===== config.mk =====
export PLATFORM = asap7
export DESIGN_NAME = rst_seq
export DESIGN_NICKNAME = d
export VERILOG_FILES = /design/src/rtl/rst_seq.sv
export SDC_FILE = /design/constraint.sdc
export NUM_CORES = 1
export LEC_CHECK = 0
export BUFFER_PORTS_ARGS = -buffer_cell BUFx2_ASAP7_75t_R
export CORE_MARGIN = 1
export CORE_UTILIZATION = 30
export CORNER = WC
export DETAILED_ROUTE_END_ITERATION = 8
export GPL_TIMING_DRIVEN = 0
export SETUP_SLACK_MARGIN = 2.0
export SLEW_MARGIN = 20
export SYNTH_ARGS = -nofsm -noshare
export SYNTH_HDL_FRONTEND = slang
export SYNTH_SLANG_ARGS = --single-unit

===== constraint.sdc =====
# times in ps, capacitances in fF
create_clock -name clk -period 1079 [get_ports clk]
set_clock_uncertainty 15 [all_clocks]
set_input_delay 107.9 -clock clk [delete_from_list [all_inputs] [get_ports clk]]
set_output_delay 107.9 -clock clk [all_outputs]
set_load 2 [all_outputs]

===== src/rtl/rst_seq.sv =====
`default_nettype none
// ============================================================================
//  Module   : rst_seq
//  Brief    : Reset sequencer. Synchronizes release of the system reset into
//             clk, releases NDOM peripheral reset domains in order 0..NDOM-1
//             with a programmable per-domain delay, then serves software
//             per-domain reset requests with a fixed-length pulse and ack.
//  Revision : 1.0 - initial release
// ============================================================================
module rst_seq #(
    parameter int NDOM        = 4,
    parameter int DLY_W       = 8,
    parameter int SYNC_STAGES = 2,
    parameter int PULSE_LEN   = 16
) (
    input  logic                  clk,
    input  logic                  rst_n,
    input  logic [NDOM*DLY_W-1:0] dly,
    input  logic [NDOM-1:0]       sw_rst_req,
    output logic [NDOM-1:0]       dom_rst_n,
    output logic                  seq_done,
    output logic [NDOM-1:0]       sw_rst_ack
);

    localparam int IDX_W  = (NDOM > 1) ? $clog2(NDOM) : 1;
    localparam int PCNT_W = (PULSE_LEN > 1) ? $clog2(PULSE_LEN) : 1;
    localparam logic [IDX_W-1:0]  LAST_IDX  = IDX_W'(NDOM - 1);
    localparam logic [PCNT_W-1:0] PCNT_INIT = PCNT_W'(PULSE_LEN - 1);

    typedef enum logic [1:0] {
        SYNC  = 2'd0,
        SEQ   = 2'd1,
        DONE  = 2'd2,
        SWRST = 2'd3
    } state_t;

    state_t                 state, state_nxt;
    logic [SYNC_STAGES-1:0] sync;
    logic                   srel;
    logic [IDX_W-1:0]       idx, idx_nxt;
    logic [DLY_W-1:0]       cnt, cnt_nxt;
    logic [PCNT_W-1:0]      pcnt, pcnt_nxt;
    logic [NDOM-1:0]        act, act_nxt;
    logic [NDOM-1:0]        pending, pending_nxt;
    logic [NDOM-1:0]        dom_nxt;
    logic                   done_nxt;
    logic [NDOM-1:0]        ack_nxt;
    logic [DLY_W-1:0]       dly_arr [NDOM];

    // Split the packed delay bus into one field per domain
    generate
        for (genvar gi = 0; gi < NDOM; gi++) begin : g_dly
            assign dly_arr[gi] = dly[gi*DLY_W +: DLY_W];
        end
    endgenerate

    // Reset-release synchronizer: asserts asynchronously, releases after SYNC_STAGES edges
    always_ff @(posedge clk or negedge rst_n) begin
        if (!rst_n) begin
            sync <= '0;
        end else begin
            sync <= {sync[SYNC_STAGES-2:0], 1'b1};
        end
    end

    assign srel = sync[SYNC_STAGES-1];

    // State and datapath registers; every output comes straight from a flop
    always_ff @(posedge clk or negedge rst_n) begin
        if (!rst_n) begin
            state      <= SYNC;
            idx        <= '0;
            cnt        <= '0;
            pcnt       <= '0;
            act        <= '0;
            pending    <= '0;
            dom_rst_n  <= '0;
            seq_done   <= 1'b0;
            sw_rst_ack <= '0;
        end else begin
            state      <= state_nxt;
            idx        <= idx_nxt;
            cnt        <= cnt_nxt;
            pcnt       <= pcnt_nxt;
            act        <= act_nxt;
            pending    <= pending_nxt;
            dom_rst_n  <= dom_nxt;
            seq_done   <= done_nxt;
            sw_rst_ack <= ack_nxt;
        end
    end

    // Next-state and next-output logic for the sequencer
    always_comb begin
        state_nxt   = state;
        idx_nxt     = idx;
        cnt_nxt     = cnt;
        pcnt_nxt    = pcnt;
        act_nxt     = act;
        pending_nxt = pending | sw_rst_req;
        dom_nxt     = dom_rst_n;
        done_nxt    = 1'b0;
        ack_nxt     = '0;

        case (state)
            SYNC: begin
                if (srel) begin
                    state_nxt = SEQ;
                    idx_nxt   = '0;
                    cnt_nxt   = '0;
                end
            end

            SEQ: begin
                // Counter stops at the delay value, so it never overflows
                if (cnt == dly_arr[idx]) begin
                    dom_nxt[idx] = 1'b1;
                    cnt_nxt      = '0;
                    if (idx == LAST_IDX) begin
                        state_nxt = DONE;
                    end else begin
                        idx_nxt = idx + 1'b1;
                    end
                end else begin
                    cnt_nxt = cnt + 1'b1;
                end
            end

            DONE: begin
                if (pending != '0) begin
                    // All requests latched so far share one pulse; new ones wait
                    act_nxt     = pending;
                    pending_nxt = sw_rst_req;
                    dom_nxt     = dom_rst_n & ~pending;
                    pcnt_nxt    = PCNT_INIT;
                    state_nxt   = SWRST;
                end else begin
                    done_nxt = 1'b1;
                end
            end

            SWRST: begin
                if (pcnt == '0) begin
                    dom_nxt   = dom_rst_n | act;
                    ack_nxt   = act;
                    state_nxt = DONE;
                end else begin
                    pcnt_nxt = pcnt - 1'b1;
                end
            end

            default: begin
                state_nxt = SYNC;
            end
        endcase
    end

endmodule
`default_nettype wire


Word level (Yosys, flattened, before mapping)

Index checks and enable logic that the tools add are counted.

Output and inout bits: 9
Bits in registers: 35
Logic and storage cells: 78
Input bits: 38

Order comparisons: 3
Reductions and logical operators: 13
Equal/unequal tests: 12
Multiplexer cells: 31
Bitwise gates (word level): 6
$add $sub $neg: 3

Operators with widths:

| operator              | count |
|---|---|
| $mux W4               | 9 |
| $mux W8               | 4 |
| $bmux W8 S2           | 1 |
| $mux W2               | 8 |
| $pmux W8 S2           | 1 |
| $ne A2 B2 Y1 const B  | 7 |
| $or A4 B4 Y4          | 3 |
| $pmux W4 S3           | 1 |
| $add A8 B1 Y8 const B | 1 |
| $eq A8 B8 Y1          | 1 |
| $pmux W2 S4           | 1 |
| $pmux W4 S2           | 1 |
| $reduce_and A4 Y1     | 2 |
| $eq A2 B2 Y1 const B  | 3 |
| $reduce_and A5 Y1     | 1 |
| $and A4 B4 Y4         | 1 |
| $logic_not A4 Y1      | 1 |
| $not A4 Y4            | 1 |
| $pmux W2 S2           | 1 |
| $reduce_and A2 Y1     | 2 |
| $reduce_bool A2 Y1    | 2 |
| $reduce_bool A4 Y1    | 1 |
| $sub A4 B1 Y4 const B | 1 |
| $ge A3 B3 Y1 const B  | 1 |
| 11 further kinds      | 13 |

Longest topological paths before layout

Gate-level depths: netlist (run 1).

Word-level depth: 7
Mapped depth: 11
Mapped depth without buffers: 8

Worst setup path before layout (run 1)

Ideal clock, no wire load.

Path kind: register -> register
From: reg idx[1]
To: reg dom_rst_n[3]
Clock period less this slack: 564.0 ps
Path slack: 515.0 ps
Stages on the path, launching flop included: 9
Arrival: 509.8 ps
Buffers on the path: 1
Setup time: 39.2 ps
Cell sequence: DFFASRHQNx1 > INVx1 > BUFx2 > NOR3x1 > OR4x1 > OR4x1 > OR3x1 > OR4x1 > AOI221x1

Cells in the longest elaborated chain, start to end: 7
Elaborated cells on any way between the ends: 15
Those cells by class: 2 x order compare; 2 x eq/ne; 7 x mux; 2 x bitwise; 2 x reduce/logical

Ends and longest elaborated chain:

| element                                                                         | line     | text |
|---|---|---|
| from (decl)                                                                     | 40       | `logic [IDX_W-1:0] idx, idx_nxt;` |
| from (signal assigned)                                                          | 82       | `idx <= idx_nxt;` |
| $lt A2 B3 Y1 (not written as such) (tied with other cells)                      | 117      | `dom_nxt[idx] = 1'b1;` |
| $logic_and A1 B1 Y1 (not written as such) / $bmux W8 S2 (equally long branches) | 117, 116 |  |
| $mux W1 (not written as such) / $mux W8 (equally long branches)                 | 117, 116 |  |
| $demux W1 S2 / $mux W8 (equally long branches)                                  | 117, 116 |  |
| $or A4 B4 Y4 (no line) / $eq A8 B8 Y1 (equally long branches)                   | --       |  |
| $mux W4 / $ne A2 B2 Y1 (equally long branches)                                  | --       |  |
| $pmux W4 S3 / $reduce_and A4 Y1 (equally long branches)                         | --       |  |
| to (signal assigned)                                                            | 87       | `dom_rst_n <= dom_nxt;` |
| to (decl)                                                                       | 20       | `output logic [NDOM-1:0] dom_rst_n,` |

Several ways; a longest one is shown, not always the timed one. The select of a mux whose other input is x is not followed.
A chain may end at the register's enable or synchronous reset.

Final worst setup path (run 1)

Ends and elaborated chain as after synthesis.

==> metrics.txt, run 1 <==
GRT Util Overall=5.31%; vias in the first global route=2253; htree depth=2; RR Startpoint=idx[1]$_DFFE_PN0P_; CTS Hold Bufs=0; Fin. Hold Viols=0; post-synthesis cell type count=29; grt ovf=0; CP max FO=10; IO buf count=46; Max Clock Freq=1590 MHz; DRT iter0 DRCs=68; M4 WL=52 µm; peak supply drop=0.931 mV; post-synthesis xor/xnor area fraction=4.98%; TritonCTS clock tree=built; Net Switching=38.9 µW; syn_area_per_cell=0.136 µm²; most frequent cells in the layout=63 x BUFx2, 36 x TIEHIx1, 35 x DFFASRHQNx1; Slew Limit Fails=0; antenna-violating nets left=0; Post-CTS Setup Inserts=0; Worst Setup Path Type=reg2reg; RSZ-0062 raised after global routing=no; NumNets Final=368; Die Y=12.4 µm; io pins=47; fin crit share=58.2%; Syn Inst Count=239; complex-gate fraction of the synthesized area=20.9%; Critical Path RT=1110 ps; Slew @ Worst Pin=144 ps; Pwr per Cell Area=2390 nW/µm²; largest family of logic cells by synthesized area=simple AND/OR/NAND/NOR gates; Setup Viol. Count Final=0; Worst Hold Class=in2async; relative slew slack=54.9%; die area=154 µm²; global-route wire length before repair=1060 µm; switch share=39.9%; worst path arrival time=660 ps; DRT Wirelength=654 µm; Clk Latency, worst-skew pair=81 ps; GPL Wtd Cong=0.520; simple-gate portion of the synthesized area=25.7%; final hold slack=22.4 ps; via/cell ratio=5.77; Area growth syn-to-layout=25.8%; adder-cell share of the synthesized area=0%; wire length on M3=292 µm; Clk pin slew, worst setup/hold paths=59 ps; total CTS buffers=5; # clock sinks=35; WL/cell=1.61 µm; # rows=38; vias=2348; post-detailed-route DRC marker count=0; post-route M2 wirelength=287 µm; Max clock buf depth=2; synthesized cell area=32.5 µm²; largest net degree at the start of global routing=36; 1st-pass router iterations=3; Power Internal=58.4 µW; Initial Utilization=30.5%; Comb pwr share=41.3%; Core Area=106 µm²; Critical Path Start Type=flip-flop; share of cells above drive strength 1=34.7%; placed wire-length estimate=505 µm; Min Clock Period, post-route=628 ps; post-CTS sizing=0; critical path startpoint=idx[1]$_DFFE_PN0P_; Root Driver=BUFx2; final setup TNS=0 ps; static leakage=388 nW; Inserted Diodes=0; most common cell after layout, fill and taps aside=BUFx2; status=completed; Filler cells=553; synth warn=1; max-cap violation count=0; Clock power frac=16.6%; Seq/Total Area, Yosys=40.8%; die width=12.4 µm; Flop pwr share=42.1%; flops & latches, synth=35; Worst setup EP type=flip-flop
-- final timing paths --
path	end	slack [ps]	cells after the start
max in group asynchronous	act[2]$_DFFE_PN0P_	938	3
max reg2reg	dom_rst_n[3]$_DFFE_PN0P_	451	8
min reg2reg	sync[1]$_DFF_PN0_	52	1
min in group clk	pending[1]$_DFF_PN0_	29	2
min	idx[1]$_DFFE_PN0P_	22	2
max	dom_rst_n[3]$_DFFE_PN0P_	451	8
-- cells in the mapped netlist --
cell         number  share of area (%)
AO32x1            1               0.36
INVx1            29                3.9
AOI22x1           4                1.8
AO221x1           5                2.2
AOI21x1           5                1.8
AO21x1           21                5.7
AND2x2           20                5.4
OR3x1            18                4.8
INVx2             1               0.18
NOR2x1            7                1.9
BUFx2            11                2.5
OR2x2             6                1.6
XNOR2x1           1               0.54
OR4x1             6                1.9
NAND2x1          13                3.5
OA31x2            1               0.67
DFFASRHQNx1      35                 41
OA211x2           4                1.4
OA21x2            4                1.3
NOR3x1            4                2.0
OAI22x1           4                1.8
AOI221x1          1               0.63
AND4x1            1               0.31
TIEHIx1           1               0.13
BUFx6f            2               0.90
AND3x1           16                4.3
XOR2x2            7                3.5
OAI21x1           9                3.2
XNOR2x2           2               0.99
-- critical path: stages (launching register included) --
cell and delay, ps:
DFFASRHQNx1 136, INVx1 38, BUFx2 64, NOR3x1 34, OR4x1 61, OR4x1 69
OR3x1 70, OR4x1 76, AOI221x1 29
-- sequential cells by signal, indices dropped and copies added (netlist names) --
register and flops:
state 2, cnt 8, idx 2, sync 2
sw_rst_ack 4, dom_rst_n 4, pending 4, seq_done 1
act 4, pcnt 4
-- per-layer routing --
layer / share of wire, % / vias up / global-route usage [%]
M1: - / 954 / -
M2: 44 / 1257 / 13.5
M3: 45 / 111 / 9.59
M4: 8.0 / 26 / 1.68
M5: 3.2 / 0 / 1.44
M6: 0 / 0 / 0
M7: 0 / - / 0
-- power by group through the flow --
stage / combinational, mW / clock (mW) / sequential [mW]
final: 0.0403 / 0.0162 / 0.0411
after global routing: 0.0425 / 0.0175 / 0.0418
after CTS: 0.0402 / 0.0169 / 0.0412
after detailed placement: 0.0400 / 0 / 0.0420
after global placement: 0.0398 / 0 / 0.0420
after floorplan: 0.0327 / 0 / 0.0406
-- logic make-up after synthesis --
kind of cell	after synthesis
and+or+nand+nor	91
AOI/OAI and AO/OA	59
buffers and inverters	43
DFF	35
xor gates and xnor gates	10
other	1
-- area by class of cell --
type	instances	area, µm²	area share [%]
Buffer	13	1.09	2.68
Multi-Input combinational cell	160	16.8	41.0
Tie cell	36	1.57	3.85
Clock inverter	3	0.481	1.18
Sequential cell	35	13.3	32.5
Tap cell	76	2.22	5.42
Inverter	30	1.33	3.25
Clock buffer	5	0.365	0.892
Timing Repair Buffer	49	3.78	9.24
-- stage by stage --
stage	area (µm²)	worst slack (ps)	util, %	instances	power [mW]
finish	40.9	451	38.4	407	0.0977
global route	40.9	422	38.4	407	0.102
CTS	40.4	447	38.0	404	0.0983
detailed placement	39.6	462	37.2	396	0.0820
global placement	39.6	465	37.2	396	0.0818
floorplan	34.0	515	-	274	0.0732
Note: power is estimated with default switching activity, not from simulation.
==> run 2, diff against run 1 <==
Clock period 1079 ps to 542 ps, I/O delays scaled along.
==> run 2 against run 1 <==
The run now ends with setup timing unresolved. Critical path depth grew 2. Clock-buffer cell count is 1 higher. Sequential share of layout area shrank 1.3 points. Die area unchanged. Wire length grew 0.31%. Non-clock buffer count grew 16. Final cell count grew 3.9%. Sequential power grew 99%. Sequential cell count unchanged. Critical endpoint is now dom_rst_n[1]$_DFFE_PN0P_. Highest routed layer unchanged.
==> metrics.txt, run 2 (synthesis results as in run 1) <==
Die Y=12.4 µm (unchanged); Worst setup EP type=flip-flop; Initial Utilization=30.5% (unchanged); NumNets Final=384 (+4.3%); Critical Path RT=577 ps (-533 ps); global-route wire length before repair=1060 µm (-0.47%); Min Clock Period, post-route=592 ps (-36.2 ps); DRT Wirelength=656 µm (+0.31%); Biggest register=cnt; GRT Util Overall=5.27% (-0.037 points); Worst Setup Path Type=reg2reg; Clk pin slew, worst setup/hold paths=54 ps (-4 ps); most common cell after layout, fill and taps aside=BUFx2; post-layout util=40.0% (+1.6 points); failing checks=setup timing; Root Driver=BUFx2; grt ovf=0 (unchanged); via/cell ratio=5.91 (+2.5%); Worst Setup Slack post-DPL=-42.0 ps (-504 ps); TritonCTS clock tree=built; die area=154 µm² (unchanged); Flop pwr share=41.1% (-1.0 points); largest net degree at the start of global routing=36 (unchanged); Slew @ Worst Pin=152 ps (+7.72 ps); placed inst area=39.8 µm² (+0.48%); Max Clock Freq=1690 MHz (+6.1%); # clock sinks=35 (unchanged); die width=12.4 µm (unchanged); post-detailed-route DRC marker count=0 (unchanged); Inserted Diodes=0 (unchanged); Net Switching=76.9 µW (+98%); antenna-violating nets left=0 (unchanged); Setup Viol. Count Final=15 (+15); Area growth syn-to-layout=30.9%; io pins=47 (unchanged); total CTS buffers=5 (unchanged); fin crit share=109% (+51 points); Worst Hold Class=in2async; worst-path cell chain=BUFx6f > AND2x4 > AO21x1 > AND3x1 > OR4x1 > OR4x1 > OR3x1 > BUFx6f > AO221x1 > AOI22x1; most frequent cells in the layout=72 x BUFx2, 36 x TIEHIx1, 35 x DFFASRHQNx1; status=complete, but fails checks; CP max FO=6 (-4); WL/cell=1.55 µm (-3.5%); max-cap violation count=0 (unchanged); final hold slack=14.4 ps (-8.01 ps); htree depth=2 (unchanged); Clk Latency, worst-skew pair=81 ps (about the same); Final Cell Area=42.5 µm² (+4.1%); share of cells above drive strength 1=37.8% (+3.0 points); Slew Limit Fails=0 (unchanged); Comb pwr share=41.1% (-0.2 points); critical path startpoint=idx[0]$_DFFE_PN0P_; final worst setup slack=-50.1 ps (-501 ps); static leakage=430 nW (+11%); max FFs per register=8 (unchanged); GPL Wtd Cong=0.524 (+0.63%); final setup TNS=-412 ps (-412 ps); switch share=38.7% (-1.1 points); slowest stage cell, crit path=DFFASRHQNx1; 1st-pass router iterations=3 (unchanged); Critical Path Start Type=flip-flop; worst path arrival time=627 ps (-32 ps); crit-path max cell delay=113 ps (-23 ps); RSZ-0062 raised after global routing=yes; relative slew slack=52.5% (-2.4 points); crit path buf inv count=2 (unchanged); register area=13.3 µm² (unchanged); multi-input logic area=17.0 µm² (+1.6%); Core Area=106 µm² (unchanged); peak supply drop=2.12 mV (+130%); Max clock buf depth=2 (unchanged); Clock power frac=17.8% (+1.2 points); DRT iter0 DRCs=86 (+26%); RR Startpoint=idx[0]$_DFFE_PN0P_; vias=2501 (+6.5%); # rows=38 (unchanged); vias in the first global route=2391 (+6.1%); Fin. Hold Viols=0 (unchanged); Power Internal=121 µW (+110%); Pwr per Cell Area=4670 nW/µm² (+95%); IO buf count=46 (unchanged); placed wire-length estimate=496 µm (-1.6%); Worst path top cell family by delay=simple AND/OR/NAND/NOR gates; Filler cells=571 (+3.3%)
==> run 2: cell types whose count changed in the layout (fill, tap and decap cells not counted), sizes merged <==
| cell | previous run | this run |
|---|---|---|
| BUF | 67 | 84 |
| CKINVDC | 1 | 0 |
==> run 2: what timing repair did <==
| item | CTS | global route |
|---|---|---|
| setup buffers | 4 | 1 |
| hold buffers | 5 | 6 |
| cloned | 1 | 1 |
| gates resized for setup | 4 | 3 |
| hold endpoints to repair | 6 | 9 |
| pin swaps | 5 | 2 |
| setup endpoints to repair | 14 | 16 |
==> run 2: per-stage QoR <==
step	total power, mW	cells
detailed placement	0.163	396
floorplan	0.146	274
CTS	0.198	413
global placement	0.163	396
global route	0.207	423
finish	0.199	423
==> run 2: per-layer routing <==
layer / part of all wire (%) / wire, µm / global-route usage, % / up-vias
M1: - / - / - / 986
M2: 41 / 266 / 12.2 / 1354
M3: 47 / 310 / 10.2 / 113
M4: 4.9 / 32 / 0.895 / 48
M5: 7.0 / 46 / 2.64 / 0
M6: 0 / 0 / 0 / 0
M7: 0 / 0 / 0 / -
==> run 2: final cells by class <==
type	instances	area share [%]
Buffer	12	2.78
Clock buffer	6	1.27
Clock inverter	2	0.446
Inverter	30	3.15
Multi-Input combinational cell	160	40.0
Sequential cell	35	31.2
Tap cell	76	5.21
Tie cell	36	3.70
Timing Repair Buffer	66	12.2
==> run 2: power by group through the flow <==
stage               clock, mW  sequential [mW]  combinational (mW)
floorplan                   0           0.0807              0.0649
global placement            0           0.0833              0.0793
detailed placement          0           0.0836              0.0795
CTS                    0.0360           0.0819              0.0804
global route           0.0382           0.0829              0.0863
finish                 0.0354           0.0816              0.0816
==> run 2: worst paths after layout <==
kind / end / slack, ps / cells past startpoint
max in group asynchronous: dom_rst_n[2]$_DFFE_PN0P_ / 371 / 6
worst max-delay path: dom_rst_n[1]$_DFFE_PN0P_ / -50 / 10
worst max register to register: dom_rst_n[1]$_DFFE_PN0P_ / -50 / 10
worst min-delay path: cnt[7]$_DFFE_PN0P_ / 14 / 4
min in group clk: pending[1]$_DFF_PN0_ / 30 / 4
worst min register to register: sync[1]$_DFF_PN0_ / 52 / 1
==> run 2: worst reg2reg max path, stage delays in order (launching register included) <==
cell and delay [ps]:
DFFASRHQNx1 113, BUFx6f 44, AND2x4 31, AO21x1 41
AND3x1 30, OR4x1 59, OR4x1 66, OR3x1 59
BUFx6f 35, AO221x1 48, AOI22x1 22
==> run 3, diff against run 2 <==
Settings changed: CAP_MARGIN from default to 10, PLACE_DENSITY from default to 0.54.
==> run 3 against run 2 <==
The run still ends with setup timing unresolved. Sequential power about the same. Die area unchanged. Utilization is 0.12 points lower. Non-clock buffer count shrank 3. Sequential cell count is the same. Register-to-register slack gained 6 ps. Power is 0.55% higher. Critical path type unchanged. Largest power group unchanged. Highest routed layer unchanged.
==> metrics.txt, run 3 (synthesis results as in run 1) <==
worst-path cell chain=BUFx6f > AND2x4 > AO21x1 > AND3x1 > OR4x1 > OR4x1 > OR3x1 > OR4x1 > AOI221x1; grt ovf=0 (unchanged); NumNets Final=381 (-0.78%); WL/cell=1.61 µm (+3.9%); slowest stage cell, crit path=DFFASRHQNx1; Critical Path RT=573 ps (-5 ps); Setup Viol. Count Final=15 (unchanged); Hold Startpoint=sw_rst_req[1]; switch share=38.4% (-0.36 points); Pwr per Cell Area=4710 nW/µm² (+0.86%); relative slew slack=57.2% (+4.7 points); fin crit share=108% (-1.0 points); GPL Wtd Cong=0.521 (-0.55%); Worst Setup Path Type=reg2reg; Root Driver=BUFx2; total CTS buffers=5 (unchanged); DRT iter0 DRCs=52 (-40%); Finished Layout Cells=420 (-0.71%); Die Y=12.4 µm (unchanged); M4 WL=37 µm (+16%); vias=2485 (-0.64%); Worst Setup Slack post-DPL=-50.3 ps (-8.33 ps); share of cells above drive strength 1=37.8% (+0.039 points); Worst setup EP type=flip-flop; Area growth syn-to-layout=30.5%; Inserted Diodes=0 (unchanged); failing checks=setup timing; global-route wire length before repair=1050 µm (-0.47%); wire length on M3=324 µm (+4.5%); Worst Hold Class=in2reg; vias in the first global route=2401 (+0.42%); TritonCTS clock tree=built; status=complete, but fails checks; IO buf count=46 (unchanged); die width=12.4 µm (unchanged); # rows=38 (unchanged); Net Switching=76.6 µW (-0.39%); post-layout util=39.9% (-0.12 points); Clk pin slew, worst setup/hold paths=52 ps (-3 ps); DRT Wirelength=677 µm (+3.2%); Initial Utilization=30.5% (unchanged); Power Internal=123 µW (+1.1%); Filler cells=594 (+4.0%); Max Clock Freq=1700 MHz (+0.94%); post-route M2 wirelength=286 µm (+7.5%); Critical Path Start Type=flip-flop; most common cell after layout, fill and taps aside=BUFx2; worst path arrival time=617 ps (-10 ps); Biggest register=cnt; Slew @ Worst Pin=137 ps (-15.1 ps); crit-path max cell delay=111 ps (-3 ps); placed inst area=39.8 µm² (unchanged); Clk Latency, worst-skew pair=78 ps (-3 ps); via/cell ratio=5.92 (about the same); Min Clock Period, post-route=587 ps (-5.52 ps); max FFs per register=8 (unchanged); worst reg2reg setup slack=-45 ps (+6 ps); max-cap violation count=0 (unchanged); Max clock buf depth=2 (unchanged); Final Cell Area=42.4 µm² (-0.31%); Comb pwr share=41.0% (about the same); cell count after placement=396 (unchanged); Most Frequent Cell on Critical Path=OR4x1; peak supply drop=2.09 mV (-1.4%); htree depth=2 (unchanged); Core Area=106 µm² (unchanged); Flop pwr share=41.0% (about the same); Slew Limit Fails=0 (unchanged); largest net degree at the start of global routing=36 (unchanged); post-detailed-route DRC marker count=0 (unchanged); die area=154 µm² (unchanged); RSZ-0062 raised after global routing=yes; io pins=47 (unchanged); RR Startpoint=idx[0]$_DFFE_PN0P_; antenna-violating nets left=0 (unchanged); GRT Util Overall=5.22% (-0.054 points); critical path startpoint=idx[0]$_DFFE_PN0P_; static leakage=430 nW (-0.13%); 1st-pass router iterations=2 (-1); Fin. Hold Viols=0 (unchanged); Clock power frac=18.0% (+0.2 points); CP max FO=6 (unchanged); placed wire-length estimate=508 µm (+2.3%); most frequent cells in the layout=71 x BUFx2, 36 x TIEHIx1, 35 x DFFASRHQNx1; # clock sinks=35 (unchanged); top sig layer=M5; final setup TNS=-277 ps (+136 ps); final worst setup slack=-44.6 ps (+5.52 ps)
==> run 3: changes by cell type in the layout (fill, tap and decap cells not counted) <==
cell     previous run  this run
BUFx12f             1         2
NAND2x1            13        11
AND2x4              3         1
BUFx6f              2         1
INVx6               1         0
INVx3               2         1
BUFx4               1         0
BUFx8               1         0
AND2x2             17        19
BUFx2              72        71
BUFx10              2         3
INVx4               0         1
NAND2x2             0         2
==> run 3: worst paths after layout <==
kind	to	depth (start not counted)
setup / recovery	dom_rst_n[3]$_DFFE_PN0P_	9
hold / removal	pending[1]$_DFF_PN0_	3
setup reg to reg	dom_rst_n[3]$_DFFE_PN0P_	9
hold reg to reg	sync[1]$_DFF_PN0_	1
max in group asynchronous	dom_rst_n[3]$_DFFE_PN0P_	3
min in group asynchronous	dom_rst_n[0]$_DFFE_PN0P_	3
==> run 3: area by class of cell <==
type / instances / area [µm²] / area share, %
plain buffers: 12 / 1.18 / 2.79
clock buffers: 7 / 0.642 / 1.51
clock inverters: 1 / 0.0875 / 0.206
inverters: 30 / 1.34 / 3.16
multi-input cells: 160 / 17.0 / 40.1
flip-flops and latches: 35 / 13.3 / 31.3
well taps: 76 / 2.22 / 5.23
tie cells: 36 / 1.57 / 3.71
repair buffers: 63 / 5.07 / 12.0
==> run 3: power groups by stage <==
stage          clock [mW]  combinational [mW]  sequential (mW)
2_1_floorplan           0              0.0649           0.0807
3_3_place_gp            0              0.0792           0.0833
3_5_place_dp            0              0.0800           0.0832
4_1_cts            0.0369              0.0808           0.0817
5_1_grt            0.0386              0.0864           0.0831
6_report           0.0359              0.0819           0.0819
==> run 3: timing repair <==
action                                  in CTS  in global routing
setup buffers                                1                  4
endpoints found under the hold margin        4                 38
endpoints found under the setup margin      13                 16
gates cloned                                 0                  1
pin swaps                                    2                  8
gates resized for setup                      1                 10
hold buffers                                 4                  5
==> run 3: critical path, delay by kind of cell, from the launching register on <==
| kind | cells | cell delay [ps] |
|---|---|---|
| and+or+nand+nor | 6 | 315 |
| AOI/OAI and AO/OA | 2 | 69 |
| DFF | 1 | 111 |
| buffers and inverters | 1 | 43 |
==> run 3: layer usage <==
layer  up-vias  global-route usage, %
M4          35                   1.34
M2        1378                   12.3
M5           0                   1.82
M3          92                   10.2
M6           0                      0
M7           -                      0
M1         980                      -
==> run 3: metrics by stage <==
stage,hold WS [ps],power (mW)
finish,4.89,0.200
global placement,52.6,0.163
CTS,1.91,0.199
global route,0.198,0.208
floorplan,11.0,0.146
detailed placement,53.7,0.163
